**config.mk**
```make
export PLATFORM = asap7
export DESIGN_NAME = ram_write_buffer
export DESIGN_NICKNAME = d
export VERILOG_FILES = /design/src/rtl/ram_write_buffer.sv
export SDC_FILE = /design/constraint.sdc
export NUM_CORES = 1
export LEC_CHECK = 0
export CORE_AREA = 3 3 22.8 23
export CORNER = BC
export CTS_CLUSTER_DIAMETER = 10
export DETAILED_ROUTE_END_ITERATION = 10
export DIE_AREA = 0 0 25.8 26
export DONT_BUFFER_PORTS = 1
export PLACE_DENSITY_LB_ADDON = 0.2
export SYNTH_ARGS = -nofsm -noshare
export SYNTH_HDL_FRONTEND = slang
export SYNTH_SLANG_ARGS = --single-unit
```
**constraint.sdc**
```tcl
# times in ps, capacitances in fF
create_clock -name clk -period 255 [get_ports clk]
set_clock_uncertainty 20 [all_clocks]
set_input_delay 12.75 -clock clk [delete_from_list [all_inputs] [get_ports clk]]
set_output_delay 12.75 -clock clk [all_outputs]
set_load 1 [all_outputs]
```
**src/rtl/ram_write_buffer.sv**
```systemverilog
// Posted-write buffer between the REU DMA RAM port and the SDRAM controller's 8-bit CPU port.
// Define RAM_WRITE_BUFFER_READ_FORWARD_EN to let reads that hit queued writes return without a drain.
module ram_write_buffer #(
  parameter int A_BITS     = 24,
  parameter int DEPTH_LOG2 = 3
) (
  input  logic                  clk,
  input  logic                  reset_n,
  input  logic                  up_req,
  output logic                  up_ack,
  input  logic                  up_we,
  input  logic [A_BITS-1:0]     up_a,
  input  logic [7:0]            up_d,
  output logic [7:0]            up_q,
  output logic                  dn_req,
  input  logic                  dn_ack,
  output logic                  dn_we,
  output logic [A_BITS-1:0]     dn_a,
  output logic [7:0]            dn_d,
  input  logic [7:0]            dn_q,
  output logic [DEPTH_LOG2:0]   level,
  output logic                  idle
);

  localparam int DEPTH = 1 << DEPTH_LOG2;
  localparam logic [DEPTH_LOG2:0] FULL_LEVEL = (DEPTH_LOG2 + 1)'(DEPTH);

  localparam logic [1:0] ST_IDLE    = 2'd0;
  localparam logic [1:0] ST_WR_WAIT = 2'd1;
  localparam logic [1:0] ST_RD_WAIT = 2'd2;

  logic [1:0]            state;
  logic [A_BITS-1:0]     fifo_a [DEPTH];
  logic [7:0]            fifo_d [DEPTH];
  logic [DEPTH_LOG2-1:0] wr_ptr;
  logic [DEPTH_LOG2-1:0] rd_ptr;

  logic       up_pend;
  logic       fifo_empty;
  logic       push;
  logic       pop;
  logic       dn_done;
  logic       rd_issue;
  logic       rd_done;
  logic       fwd_hit;
  logic [7:0] fwd_data;

  assign up_pend    = up_req != up_ack;
  assign fifo_empty = level == '0;
  assign dn_done    = dn_ack == dn_req;
  // Fullness uses the registered level, so a same-cycle pop never frees a slot for a push.
  assign push       = up_pend & up_we & (level != FULL_LEVEL);
  assign pop        = (state == ST_WR_WAIT) & dn_done;
  assign rd_issue   = (state == ST_IDLE) & fifo_empty & up_pend & ~up_we & ~fwd_hit;
  assign rd_done    = (state == ST_RD_WAIT) & dn_done;
  assign idle       = fifo_empty & (state == ST_IDLE) & ~up_pend;

`ifdef RAM_WRITE_BUFFER_READ_FORWARD_EN
  // Scan oldest to newest so the last match (newest write) wins; the in-flight head is still queued.
  always_comb begin
    logic match_any;
    match_any = 1'b0;
    fwd_data  = '0;
    for (int i = 0; i < DEPTH; i++) begin
      if (((DEPTH_LOG2 + 1)'(i) < level) &&
          (fifo_a[rd_ptr + DEPTH_LOG2'(i)] == up_a)) begin
        match_any = 1'b1;
        fwd_data  = fifo_d[rd_ptr + DEPTH_LOG2'(i)];
      end
    end
    fwd_hit = match_any & up_pend & ~up_we;
  end
`else
  assign fwd_hit  = 1'b0;
  assign fwd_data = '0;
`endif

  always_ff @(posedge clk or negedge reset_n) begin
    if (!reset_n) begin
      up_ack <= 1'b0;
      up_q   <= '0;
      dn_req <= 1'b0;
      dn_we  <= 1'b0;
      dn_a   <= '0;
      dn_d   <= '0;
      level  <= '0;
      wr_ptr <= '0;
      rd_ptr <= '0;
      state  <= ST_IDLE;
    end else begin
      if (push) begin
        wr_ptr <= wr_ptr + 1'b1;
        up_ack <= up_req;
      end else if (fwd_hit) begin
        up_q   <= fwd_data;
        up_ack <= up_req;
      end else if (rd_done) begin
        up_q   <= dn_q;
        up_ack <= up_req;
      end

      if (pop) begin
        rd_ptr <= rd_ptr + 1'b1;
      end

      if (push && !pop) begin
        level <= level + 1'b1;
      end else if (pop && !push) begin
        level <= level - 1'b1;
      end

      // Queued writes always go first, so a read can never overtake a posted write.
      case (state)
        ST_IDLE: begin
          if (!fifo_empty) begin
            dn_we  <= 1'b1;
            dn_a   <= fifo_a[rd_ptr];
            dn_d   <= fifo_d[rd_ptr];
            dn_req <= ~dn_req;
            state  <= ST_WR_WAIT;
          end else if (rd_issue) begin
            dn_we  <= 1'b0;
            dn_a   <= up_a;
            dn_req <= ~dn_req;
            state  <= ST_RD_WAIT;
          end
        end
        ST_WR_WAIT: begin
          if (dn_done) begin
            state <= ST_IDLE;
          end
        end
        ST_RD_WAIT: begin
          if (dn_done) begin
            state <= ST_IDLE;
          end
        end
        default: state <= ST_IDLE;
      endcase
    end
  end

  // Entry storage carries no reset; validity is tracked entirely by the pointers and level.
  always_ff @(posedge clk) begin
    if (push) begin
      fifo_a[wr_ptr] <= up_a;
      fifo_d[wr_ptr] <= up_d;
    end
  end

endmodule

```
**asap7_excerpts/config.mk**
```make
# Some lines of asap7/config.mk
# The design's config.mk overrides what is set with ?=.
export DONT_USE_CELLS          = *x1p*_ASAP7* *xp*_ASAP7*
export DONT_USE_CELLS          += SDF* ICG*
export MIN_ROUTING_LAYER       ?= M2
export MIN_CLK_ROUTING_LAYER   ?= M4
export MAX_ROUTING_LAYER       ?= M7
```
**asap7_excerpts/tech.lef**
```lef
# Some lines of asap7/lef/asap7_tech_1x_201209.lef
LAYER M1
  TYPE ROUTING ;
  DIRECTION VERTICAL ;
  PITCH 0.036 ;
  WIDTH 0.018 ;
END M1
LAYER M2
  TYPE ROUTING ;
  DIRECTION HORIZONTAL ;
  WIDTH 0.018 ;
  PITCH 0.045 0.036 ;
END M2
LAYER M3
  TYPE ROUTING ;
  DIRECTION VERTICAL ;
  PITCH 0.036 ;
  WIDTH 0.018 ;
END M3
LAYER M4
  TYPE ROUTING ;
  DIRECTION HORIZONTAL ;
  PITCH 0.048 ;
  WIDTH 0.024 ;
END M4
LAYER M5
  TYPE ROUTING ;
  DIRECTION VERTICAL ;
  PITCH 0.048 ;
  WIDTH 0.024 ;
END M5
LAYER M6
  TYPE ROUTING ;
  DIRECTION HORIZONTAL ;
  PITCH 0.064 ;
  WIDTH 0.032 ;
END M6
LAYER M7
  TYPE ROUTING ;
  DIRECTION VERTICAL ;
  PITCH 0.064 ;
  WIDTH 0.032 ;
  TYPE ROUTING ;
  DIRECTION VERTICAL ;
END M7
# Some lines of asap7/lef/asap7sc7p5t_28_R_1x_220121a.lef
SITE asap7sc7p5t
  CLASS CORE ;
  SIZE 0.054 BY 0.270 ;
END asap7sc7p5t
```
**asap7_excerpts/setRC.tcl**
```tcl
# Some lines of asap7/setRC.tcl
# kohm/um and fF/um, for estimates until the routed wires are extracted.
set_layer_rc -layer M2 -resistance 4.62311E-02 -capacitance 1.84542E-01
set_layer_rc -layer M3 -resistance 3.63251E-02 -capacitance 1.53955E-01
set_layer_rc -layer M4 -resistance 2.03083E-02 -capacitance 1.89434E-01
set_layer_rc -layer M5 -resistance 1.93005E-02 -capacitance 1.71593E-01
set_layer_rc -layer M6 -resistance 1.18619E-02 -capacitance 1.76146E-01
set_layer_rc -layer M7 -resistance 1.25311E-02 -capacitance 1.47030E-01
set_wire_rc -signal -resistance 3.23151E-02 -capacitance 1.73323E-01
set_wire_rc -clock -resistance 5.13971E-02 -capacitance 1.44549E-01
```
**asap7_excerpts/cells.lib**
```liberty
/* An excerpt, not the whole library; the values are those that the flow read. It holds, for a
   selection of cell families, the type with the most instances after synthesis of the first run. It
   also covers part of the worst setup path after layout of the first run. Some of that path's arcs
   have their delay table, in full. All files have the units and conditions of the first. Everything
   else is left out. */
/* asap7/lib/NLDM/asap7sc7p5t_INVBUF_RVT_FF_nldm_220122.lib.gz */
library (asap7sc7p5t_INVBUF_RVT_FF_nldm_211120) {
  delay_model : table_lookup;
  capacitive_load_unit (1,ff);
  leakage_power_unit : "1pW";
  time_unit : "1ps";
  voltage_unit : "1V";
  nom_temperature : 0;
  nom_voltage : 0.77;
  operating_conditions (PVT_0P77V_0C) {
    process : 1;
    temperature : 0;
    voltage : 0.77;
  }
  lu_table_template (delay_template_7x7_x1) {
    variable_1 : input_net_transition;
    variable_2 : total_output_net_capacitance;
  }
  cell (BUFx2_ASAP7_75t_R) {
    area : 0.0729;
    pin (Y) {
      direction : output;
      function : "A";
      max_capacitance : 92.16;
      timing () {
        related_pin : "A";
        timing_sense : positive_unate;
        timing_type : combinational;
        cell_rise (delay_template_7x7_x1) {
          index_1 ("5, 10, 20, 40, 80, 160, 320");
          index_2 ("1.44, 2.88, 5.76, 11.52, 23.04, 46.08, 92.16");
          values ( \
            "12.833, 15.1458, 19.2469, 27.0069, 42.2618, 72.6543, 133.354", \
            "14.375, 16.6819, 20.7855, 28.5441, 43.7948, 74.1835, 134.892", \
            "17.1077, 19.4002, 23.4934, 31.2509, 46.5124, 76.8973, 137.61", \
            "20.8177, 23.184, 27.2907, 35.1222, 50.3904, 80.7705, 141.482", \
            "25.6039, 28.1015, 32.3042, 40.0777, 55.4388, 85.8452, 146.558", \
            "31.6728, 34.398, 38.8072, 46.5747, 61.8341, 92.0182, 152.527", \
            "38.4882, 41.6179, 46.4592, 54.3858, 69.8277, 100.137, 160.306" \
          );
        }
      }
    }
    pin (A) {
      direction : input;
      capacitance : 0.577042;
      rise_capacitance : 0.577042;
      fall_capacitance : 0.576706;
    }
  }
  cell (INVx1_ASAP7_75t_R) {
    area : 0.04374;
    leakage_power () {
      value : 32.6162;
    }
    pin (Y) {
      direction : output;
      function : "!A";
      max_capacitance : 46.08;
    }
    pin (A) {
      direction : input;
      capacitance : 0.683716;
      rise_capacitance : 0.683678;
      fall_capacitance : 0.683716;
    }
  }
}
/* asap7/lib/NLDM/asap7sc7p5t_OA_RVT_FF_nldm_211120.lib.gz */
library (asap7sc7p5t_OA_RVT_FF_nldm_211120) {
  cell (OA21x2_ASAP7_75t_R) {
    area : 0.10206;
    leakage_power () {
      value : 118.393;
    }
    pin (Y) {
      direction : output;
      function : "(A1 * B) + (A2 * B)";
      max_capacitance : 92.16;
    }
    pin (A1) {
      direction : input;
      capacitance : 0.618357;
      rise_capacitance : 0.61012;
      fall_capacitance : 0.618357;
    }
    pin (A2) {
      direction : input;
      capacitance : 0.64849;
      rise_capacitance : 0.64849;
      fall_capacitance : 0.648421;
    }
    pin (B) {
      direction : input;
      capacitance : 0.636321;
      rise_capacitance : 0.636321;
      fall_capacitance : 0.629252;
    }
  }
}
/* asap7/lib/NLDM/asap7sc7p5t_SIMPLE_RVT_FF_nldm_211120.lib.gz */
library (asap7sc7p5t_SIMPLE_RVT_FF_nldm_250407) {
  lu_table_template (delay_template_7x7) {
    variable_1 : input_net_transition;
    variable_2 : total_output_net_capacitance;
  }
  cell (NAND2x1_ASAP7_75t_R) {
    area : 0.08748;
    cell_leakage_power : 73.0228;
    leakage_power () {
      value : 73.0228;
    }
    pin (Y) {
      direction : output;
      function : "(!A) + (!B)";
      max_capacitance : 46.08;
      timing () {
        related_pin : "B";
        timing_sense : negative_unate;
        timing_type : combinational;
        cell_rise (delay_template_7x7) {
          index_1 ("5, 10, 20, 40, 80, 160, 320");
          index_2 ("0.72, 1.44, 2.88, 5.76, 11.52, 23.04, 46.08");
          values ( \
            "6.22961, 8.31209, 12.2772, 19.9626, 35.14, 65.3641, 125.764", \
            "7.80387, 9.91639, 13.8902, 21.6295, 36.8554, 67.1283, 127.512", \
            "10.0462, 12.84, 17.2648, 25.0184, 40.2995, 70.6058, 131.058", \
            "13.3297, 16.99, 22.7989, 31.8865, 47.2529, 77.6117, 138.115", \
            "18.2496, 23.0692, 30.6842, 42.7136, 61.0688, 91.7357, 152.261", \
            "25.8527, 32.0535, 42.1948, 58.0262, 82.2779, 119.461, 180.477", \
            "38.1517, 46.3585, 59.5284, 80.5217, 112.785, 161.697, 236.168" \
          );
        }
      }
    }
    pin (A) {
      direction : input;
      capacitance : 1.07898;
      rise_capacitance : 1.07898;
      fall_capacitance : 1.04531;
    }
    pin (B) {
      direction : input;
      capacitance : 1.08055;
      rise_capacitance : 1.07894;
      fall_capacitance : 1.08055;
    }
  }
}
/* asap7/lib/NLDM/asap7sc7p5t_SEQ_RVT_FF_nldm_220123.lib */
library (asap7sc7p5t_SEQ_RVT_FF_nldm_220123) {
  cell (DFFHQNx1_ASAP7_75t_R) {
    area : 0.2916;
    leakage_power () {
      value : 150.698;
    }
    pin (QN) {
      direction : output;
      function : "IQN";
      max_capacitance : 46.08;
    }
    pin (CLK) {
      direction : input;
      capacitance : 0.52201;
      rise_capacitance : 0.517449;
      fall_capacitance : 0.52201;
    }
    pin (D) {
      direction : input;
      capacitance : 0.62135;
      rise_capacitance : 0.62135;
      fall_capacitance : 0.619256;
    }
    ff (IQN,IQNN) {
      clocked_on : "CLK";
      next_state : "!D";
    }
  }
}
```
; Yosys cells after proc, flatten, opt, wreduce, memory -nomap -nowiden
; Memory sizes are Yosys's and may differ from the RTL's. A register that Yosys moved wholly into a read port is not among the register bits.
; Index checks and enable logic that the tools add are counted.
[word_totals]
regBits = 47
latchBits = 0
ramBits = 256
rom_bits = 0
inputBits = 45
output_inout_bits = 48
word_cells = 66
mem_count = 2
[classes]
add_sub_neg = 4
multipliers = 0
div_mod_pow = 0
magnitude_cmp = 0
eq_ne = 8
shifts = 0
muxes = 16
n_bitwise = 13
reduce_logical = 14
[mem_list]
columns = name, words, word_bits, read_ports, rd_clocked_by_memory_dff, write_ports, line
row1 = fifo_a, 8, 24, 1, 0, 1, 33  ; logic [A_BITS-1:0] fifo_a [DEPTH];
row2 = fifo_d, 8, 8, 1, 1, 1, 34  ; logic [7:0] fifo_d [DEPTH];
[op_table]
columns = operator, n
row1 = $mux 24, 2
row2 = $and 1x1->1, 8
row3 = $mux 1, 8
row4 = $mux 4, 2
row5 = $reduce_and 2->1, 4
row6 = $add 3x1->3 const B, 2
row7 = $mux 2, 3
row8 = $not 1->1, 5
row9 = $add 4x1->4 const B, 1
row10 = $logic_not 4->1, 1
row11 = $ne 2x1->1 const B, 2
row12 = $ne 4x4->1 const B, 1
row13 = $pmux 2 s2, 1
row14 = $reduce_bool 2->1, 2
row15 = $sub 4x1->4 const B, 1
row16 = $logic_not 1->1, 3
row17 = $ne 3x2->1 const B, 1
row18 = $eq 2x1->1 const B, 1
row19 = $eq 2x2->1 const B, 1
row20 = $logic_and 1x1->1, 2
row21 = $logic_not 2->1, 1
row22 = $reduce_or 2->1, 1
row23 = $eq 1x1->1, 1
row24 = $ne 1x1->1, 1

; Depth between registers and ports, before layout
; Gate-level depths: netlist of the first run.
[depth]
depth_word = 7
ltp_mapped = 9
depth_no_buf = 8

; Worst setup path after synthesis of the first run
; Ideal clock, no wire load.
[synth_path]
path_type = reg2reg
startpoint = register level[1]
endpoint = register level[2]
setup_ps = 14.7
arrival_ps = 228.7
required_time_ps = 220.3
setup_slack_ps = -8.4
path_stages_with_launch = 9
n_path_buf = 0
path_cell_list = DFFASRHQNx1 > AND3x4 > AOI211x1 > NAND2x1 > FAx1 > INVx1 > AND3x1 > AO21x1 > XNOR2x2
[synth_via]
elab_chain_cells = 5
elab_cells_between_ends = 10
classes_between = add/sub (2) / eq/ne (1) / mux (2) / bitwise (1) / reduce/logical (4)
[synth_lines]
columns = item, line
row1 = from (decl), 21  ; output logic [DEPTH_LOG2:0] level,
row2 = from (signal assigned), 107  ; level <= level + 1'b1;
row3 = from (signal assigned), 109  ; level <= level - 1'b1;
row4 = branches (longest 5 deep; another with $sub 4x1->4), -
; Several ways; the timed one is not identified. The select of a mux whose other input is x is not followed.
; A chain may end at the register's enable or synchronous reset.

; Worst setup path in the final report of the first run
[layout_path]
startpoint = register up_ack
endpoint = memory fifo_a[6][9]
[layout_via]
elab_chain_cells = 5
[layout_lines]
columns = item, line
row1 = from (decl), 10  ; output logic up_ack,
row2 = from (signal assigned), 93  ; up_ack <= up_req;
row3 = from (signal assigned), 96  ; up_ack <= up_req;
row4 = from (signal assigned), 99  ; up_ack <= up_req;
row5 = $ne 1x1->1, 48  ; assign up_pend = up_req != up_ack;
row6 = $and 1x1->1 (2 in series), 52  ; assign push = up_pend & up_we & (level != FULL_LEVEL);
row7 = $mux 1, 145  ; if (push) begin
row8 = $mux 1 (implied by the code), 146  ; fifo_a[wr_ptr] <= up_a;
row9 = to (decl), 33
; No other way between the ends.

; The excerpt's cells in the synthesized netlist of the first run
[synth_cells_by_type]
columns = lib_cell, n, total_area_um2
row1 = NAND2x1, 279, 24.407
row2 = DFFHQNx1, 256, 74.650
row3 = INVx1, 170, 7.436
row4 = OA21x2, 165, 16.840
row5 = BUFx2, 88, 6.415
row6 = types not in the excerpt (29), 641, 82.260
row7 = total, 1599, 212.008

; Worst setup path after layout of the first run, arc by arc
; Extracted parasitics: loads include the wires, and delays are computed at the effective capacitance, not at the whole load.
[layout_launch]
path_type = reg2reg
launch_clock_arrival_ps = 73.1
[layout_path_arcs]
columns = lib_cell, arc, edge_in_out, input_wire_delay_ps, in_slew_ps, fanout, load_fF, cell_delay_ps, out_arrival_ps
row1 = DFFASRHQNx1, CLK -> QN, rise -> fall, 0.0, 12.8, 2, 1.79, 44.3, 117.4
row2 = XOR2x2, A -> Y, fall -> fall, 0.1, 21.3, 4, 4.13, 28.1, 145.5
row3 = AO211x2, B -> Y, fall -> fall, 0.3, 15.8, 6, 5.62, 24.9, 170.8
row4 = OR4x2, D -> Y, fall -> fall, 1.4, 19.8, 3, 3.98, 38.9, 211.1
row5 = BUFx6f, A -> Y, fall -> fall, 0.5, 19.8, 30, 33.20, 24.0, 235.6
row6 = NAND2x1, B -> Y, fall -> rise, 13.2, 52.8, 1, 0.94, 16.1, 264.9
row7 = OA21x2, B -> Y, rise -> rise, 0.1, 17.7, 1, 0.74, 17.3, 282.2
row8 = BUFx2, A -> Y, rise -> rise, 0.1, 7.8, 1, 0.72, 12.5, 294.9
[layout_capture]
arrival_ps = 294.9
required_time_ps = 297.9
setup_slack_ps = 3.0

==> run summary, run 1 <==
Worst-path clk slew = 13 ps
Startpoint Class = flip-flop
H-tree levels = 2
final wirelength = 4.74 mm
CTS Sinks = 311
Syn-to-layout area delta = 16.4%
Crit Path Category = flip-flop to flip-flop
CORE AREA = 390 um2
Synth Instances = 1599
XOR/XNOR Fraction of Synth Area = 0.832%
IO Port Bufs = 0
die width = 25.8 um
TritonCTS Buffers = 38
R2R depth = 7
RSZ-0062 raised after global routing = false
drt wl/cell = 2.24 um
max incr delay on CP = 44 ps
Ant. Diodes = 0
reg2reg setup slack = 3 ps
final-report setup violation count = 0
peak supply drop = 13.3 mV
starting density of the core = 54.4%
status = complete, no violations
#FFs+latches synth = 311
Via Count = 15200
Die H = 26 um
vias in the first global route = 13700
CTS max path bufs = 3
Worst Max-Slew Pin Slew = 222 ps
Total GRT Usage = 8.21%
Placed Area = 213 um2
setup TNS = 0 ps
final instance area = 247 um2
CP endpoint kind = flip-flop
sequential cell area fraction in the yosys report = 45.0%
GRT Residual Overflow = 0
CTS tree = done
crit path time final = 252 ps
Crit path arrival time = 295 ps
Power Density = 43900 nW/um2
Post-synth top flop = DFFHQNx1
min-delay worst type = input pin to async pin
clock power share = 14.0%
slowest stage cell on the critical path = DFFASRHQNx1
Routed Antenna Nets = 0
internal power = 7320 uW
fmax = 3.97 GHz
Via density = 7.18
Switching Fraction = 32.5%
Pleak = 0.147 uW
FP Rows = 73
Switching Power = 3520 uW
largest net degree at the start of global routing = 88
Post-Syn Area per Cell = 0.133 um2
Final Power = 10800 uW
Synth async-reset ratio = 17.7%
Flop pwr share = 39.4%
Ys Warns = 1
DRC Markers = 0
crit path launch = up_ack
first-pass GRT wire length = 7.20 mm
Slew headroom = 30.8%
die area = 671 um2
share of layout cells above drive strength 1 = 44.9%
I/O pins = 93
Adder-Cell Fraction of Synth Area = 0.0963%
main combinational cell family by area after synthesis = compound AO/OA/AOI/OAI gates
RD Place Congestion = 0.564
Req. time, crit path = 298 ps
Crit Path Max Fanout = 30
area share of and/or/nand/nor cells after synthesis = 20.3%
combinational share of power = 46.6%
pins over their slew limit = 0
Final #Nets = 1987
Compound-Gate Fraction of Synth Area = 24.2%
Worst-Skew Late Latency = 75 ps
Hold WS = 1.70 ps
Tcrit/Tclk final = 98.8%
worst flop-to-flop path endpoint = fifo_a[6][9]
CTS Root Cell = BUFx4
Initial DRC Count = 410
CP Cell Sequence = XOR2x2 > AO211x2 > OR4x2 > BUFx6f > NAND2x1 > OA21x2 > BUFx2
Final Hold Viols = 0
Post-DP HPWL = 2.84 mm
1st-pass router iterations = 4
Synth cell types = 34
# Max-Cap Violations = 0
reg-to-reg startpoint = up_ack
Mapped Area = 212 um2
==> Yosys cell counts (5+ instances only) <==
library cell	count	area share, %
OR4x1	14	0.67
OR3x1	37	1.5
INVx1	170	3.5
AO21x1	64	2.6
AND3x1	20	0.83
XNOR2x2	10	0.76
BUFx2	88	3.0
DFFASRHQNx1	55	9.8
OA22x2	14	0.96
OA211x2	127	7.0
OAI21x1	16	0.88
NAND2x1	279	12
BUFx12f	9	1.1
AO221x1	10	0.69
AND4x1	5	0.24
OA21x2	165	7.9
NOR2x1	107	4.4
BUFx3	33	1.4
AO21x2	81	3.9
AND2x2	21	0.87
DFFHQNx1	256	35
==> placed cells by master (no fill, tap or decap), types with 3 or more instances in the layout <==
cell type / count
AND2x2: 21
AND3x1: 20
AND4x2: 4
AO21x1: 64
AO21x2: 81
AO221x1: 10
BUFx2: 331
BUFx3: 40
BUFx4: 7
BUFx4f: 4
BUFx6f: 23
BUFx8: 36
DFFASRHQNx1: 55
DFFHQNx1: 256
INVx1: 173
NAND2x1: 276
NAND2x2: 3
NOR2x1: 107
OA211x2: 127
OA21x2: 165
OA22x2: 14
OAI21x1: 16
OR3x1: 37
OR4x1: 9
OR4x2: 5
TIEHIx1: 55
XNOR2x2: 10
==> worst max-delay path by stage <==
stage,slack (ps),to,depth (start not counted)
floorplan,-5,level[2],8
global placement,12,fifo_a[4][2],7
detailed placement,10,fifo_a[4][5],7
CTS,4,idle,4
global route,0.6,fifo_a[6][9],7
finish,3,fifo_a[6][9],7
==> metrics by stage <==
stage | std cells | utilization, % | setup WS, ps
global placement | 1722 | 54.7 | 12.4
finish | 2113 | 63.4 | 2.98
global route | 2113 | 63.4 | 0.645
floorplan | 1653 | - | -4.78
detailed placement | 1722 | 54.7 | 10.5
CTS | 2107 | 63.1 | 4.07
==> area by class of cell <==
cell class | instances | area, um2
Tie cell | 55 | 2.41
Fill cell | 2019 | 143
Tap cell | 146 | 4.26
Timing Repair Buffer | 384 | 31.1
Sequential cell | 311 | 95.5
Clock buffer | 62 | 8.86
Inverter | 172 | 7.55
Multi-Input combinational cell | 979 | 96.8
Clock inverter | 4 | 0.452
==> metal layers <==
metal	track usage [%]	routed length, um	vias up
M7	0	2	-
M6	0	4	5
M5	2.43	180	5
M4	2.33	440	146
M3	17.5	2400	855
M2	17.4	1720	8272
M1	-	-	5883
==> timing repair <==
action | 4_1_cts | 5_1_grt
hold buffers | 317 | 0
gates resized for setup | 7 | 3
setup endpoints to repair | 1 | 7
hold endpoints to repair | 358 | 0
pin swaps | 1 | 7
gates cloned | 1 | 1
setup buffers | 1 | 5
==> registers in the layout, summed over array words and instances, names as in the netlist <==
| signal | cells |
|---|---|
| fifo_a | 192 |
| fifo_d | 64 |
| dn_a | 24 |
| dn_d | 8 |
| up_q | 8 |
| level | 4 |
| rd_ptr | 3 |
| wr_ptr | 3 |
| state | 2 |
| dn_req | 1 |
| dn_we | 1 |
| up_ack | 1 |
==> power groups by stage <==
stage	registers, uW	clock network [uW]	logic (uW)
detailed placement	4310	0	4730
CTS	4260	1530	4990
floorplan	4240	0	4320
finish	4270	1520	5040
global route	4320	1590	5270
global placement	4310	0	4690
==> worst max-delay path, delay by kind of cell, from the launching register on <==
| kind | cells | cell delay [ps] |
|---|---|---|
| buffers and inverters | 2 | 37 |
| and+or+nand+nor | 2 | 55 |
| xor gates and xnor gates | 1 | 28 |
| DFF | 1 | 44 |
| AOI/OAI and AO/OA | 2 | 42 |
==> kinds of logic after synthesis <==
logic type | count (synthesis)
simple gates | 487
compound gates | 480
flops | 311
buf+inv | 308
xor+xnor | 11
fa+ha+maj | 1
other cells | 1
Power figures use the tool's default switching activity.
==> run 2: changes to the inputs <==
--- a/config.mk
+++ b/config.mk
@@ -5,11 +5,11 @@
 export SDC_FILE = /design/constraint.sdc
 export NUM_CORES = 1
 export LEC_CHECK = 0
-export CORE_AREA = 3 3 22.8 23
+export CORE_AREA = 3 3 22.4 22.6
 export CORNER = BC
 export CTS_CLUSTER_DIAMETER = 10
 export DETAILED_ROUTE_END_ITERATION = 10
-export DIE_AREA = 0 0 25.8 26
+export DIE_AREA = 0 0 25.4 25.6
 export DONT_BUFFER_PORTS = 1
 export PLACE_DENSITY_LB_ADDON = 0.2
 export SYNTH_ARGS = -nofsm -noshare
==> constraint.sdc (replaced) <==
# times in ps, capacitances in fF
create_clock -name clk -period 255 [get_ports clk]
set_clock_uncertainty 20 [all_clocks]
set_input_delay 38.25 -clock clk [delete_from_list [all_inputs] [get_ports clk]]
set_output_delay 38.25 -clock clk [all_outputs]
set_load 1 [all_outputs]
==> run 2 against run 1 <==
Compared with the run above: the flow now finishes with violations (setup timing); critical path depth shrank 3; core utilization grew 1.4 points; maximum frequency shrank 2.9%; via count shrank 3.7%; clock-buffer cell count grew 2; routed wire length shrank 5.1%; sequential share of layout area grew 1.1 points; combinational power is essentially flat; sequential cell count is the same; power is essentially flat; worst setup slack lost 7.4 ps; global-route usage shrank 0.051 points.
==> run summary, run 2 (synthesis results as in run 1) <==
Crit Path Max Fanout = 2 (-93%)
GRT Max-Usage Layer = M2
Placed Area = 213 um2 (-0.22%)
grt M3 use = 17.4% (-0.14 points)
Biggest register = fifo_a
fmax = 3.85 GHz (-2.9%)
RSZ-0062 raised after global routing = true
peak supply drop = 10.8 mV (-19%)
Worst Max-Slew Pin Slew = 187 ps (-34.1 ps)
Crit path arrival time = 201 ps (-94 ps)
crit path time final = 259 ps (+7.44 ps)
Req. time, crit path = 197 ps (-101 ps)
I/O pins = 93 (unchanged)
share of layout cells above drive strength 1 = 42.4% (-2.5 points)
Pleak = 0.144 uW (-2.0%)
TritonCTS Buffers = 37 (-2.6%)
first-pass GRT wire length = 6.91 mm (-3.9%)
Hold WS = 3.42 ps (+1.72 ps)
commonest non-fill, non-tap cell in the layout = NAND2x1
Ant. Diodes = 0 (unchanged)
Via density = 7.23 (+0.70%)
max FFs per register = 192 (unchanged)
Via Count = 14600 (-3.7%)
final-report setup violation count = 1 (+1)
Post-DP HPWL = 2.85 mm (+0.36%)
FP Rows = 71 (-2.7%)
Power Density = 45100 nW/um2 (+2.8%)
CTS Sinks = 311 (unchanged)
CORE AREA = 371 um2 (-4.9%)
Slew headroom = 41.4% (+11 points)
CTS max path bufs = 3 (unchanged)
max incr delay on CP = 43 ps (about the same)
starting density of the core = 57.2% (+2.8 points)
CTS Root Cell = BUFx4
CP Cell Sequence = BUFx3 > AND4x2 > BUFx12f > AND4x1
Final #Nets = 1899 (-4.4%)
# Max-Cap Violations = 0 (unchanged)
min-delay worst type = input pin to async pin
IO Port Bufs = 0 (unchanged)
DRC Markers = 0 (unchanged)
CP endpoint kind = output pin
Initial DRC Count = 297 (-28%)
vias in the first global route = 13100 (-4.4%)
top flop regs = fifo_a (192), fifo_d (64), dn_a (24)
Tcrit/Tclk final = 102% (+2.9 points)
final wirelength = 4.50 mm (-5.1%)
final setup margin = -4.46 ps (-7.44 ps)
die width = 25.4 um (-1.6%)
Routed Antenna Nets = 0 (unchanged)
Worst-path clk slew = 12 ps (about the same)
Die H = 25.6 um (-1.5%)
status = finished with violations
Crit Path Category = flip-flop to output pin
GRT M4 Usage = 2.26% (-0.075 points)
slowest stage cell on the critical path = DFFASRHQNx1
pins over their slew limit = 0 (unchanged)
CTS tree = done
final instance area = 240 um2 (-2.7%)
GRT Residual Overflow = 0 (unchanged)
H-tree levels = 2 (unchanged)
Final Hold Viols = 0 (unchanged)
non-filler cells, final = 2020 (-4.4%)
largest net degree at the start of global routing = 56 (-36%)
Total GRT Usage = 8.16% (-0.051 points)
M2 global-route usage = 17.8% (+0.39 points)
die area = 650 um2 (-3.1%)
Syn-to-layout area delta = 13.3%
1st-pass router iterations = 4 (unchanged)
Startpoint Class = flip-flop
dpl cells = 1716 (-0.35%)
drt wl/cell = 2.23 um (-0.78%)
Worst-Skew Late Latency = 72 ps (-3 ps)
most frequent cells in the layout = NAND2x1, DFFHQNx1, BUFx2, INVx1, OA21x2
Post-Place Setup Slack = 15.1 ps (+4.69 ps)
RD Place Congestion = 0.554 (-1.9%)
Final Util = 64.8% (+1.4 points)
failing checks = setup timing
## run 2: changes by cell type in the layout (fill, tap and decap cells not counted), sizes merged
cell	change
BUF	-85
CKINVDC	-1
INV	-3
## run 2: final timing paths
| path | startpoint | slack, ps | to | cells past startpoint |
|---|---|---|---|---|
| min in group clk | up_a[16] | 6 | fifo_a[1][16] | 5 |
| worst max-delay path | level[1] | -4 | idle | 4 |
| worst min-delay path | reset_n | 3 | state[1] | 3 |
| worst min register to register | fifo_a[3][3] | 25 | fifo_a[3][3] | 2 |
| max in group asynchronous | reset_n | 148 | up_q[4] | 4 |
| worst max register to register | level[2] | 2 | fifo_a[6][8] | 8 |
## run 2: final cells by class
cell class	instances	area, um2
clock buffers	64	9.00
fillers	1885	130
inverters	172	7.55
multi-input cells	979	96.8
flip-flops and latches	311	95.5
well taps	142	4.14
tie cells	55	2.41
repair buffers	297	24.8
## run 2: timing repair
item                                    in CTS  in global routing
endpoints found under the hold margin      352                  0
gates cloned                                 1                  1
hold buffers                               229                  0
endpoints found under the setup margin       1                 15
setup buffers                                6                  3
gates resized for setup                      6                 12
## run 2: layer usage
layer  wire, um  up-vias
M3         2270      712
M5          152        2
M7            0        -
M4          401      140
M6            0        0
M2         1670     8040
M1            -     5706
## run 2: power by group
group          internal, uW  switching [uW]
Clock                   855             650
Sequential             3560             705
Combinational          2920            2140
Total                  7330            3490
## run 2: metrics by stage
step / TNS [ps] / total power, uW
finish: -4.46 / 10800
detailed placement: 0 / 9010
floorplan: -4.78 / 8570
global placement: 0 / 8970
CTS: -7.77 / 10800
global route: -14.5 / 11200
## run 2: worst max-delay path, delay by kind of cell (launching register included)
family                 cells  cell delay (ps)
and+or+nand+nor            2               55
buffers and inverters      2               30
DFF                        1               43
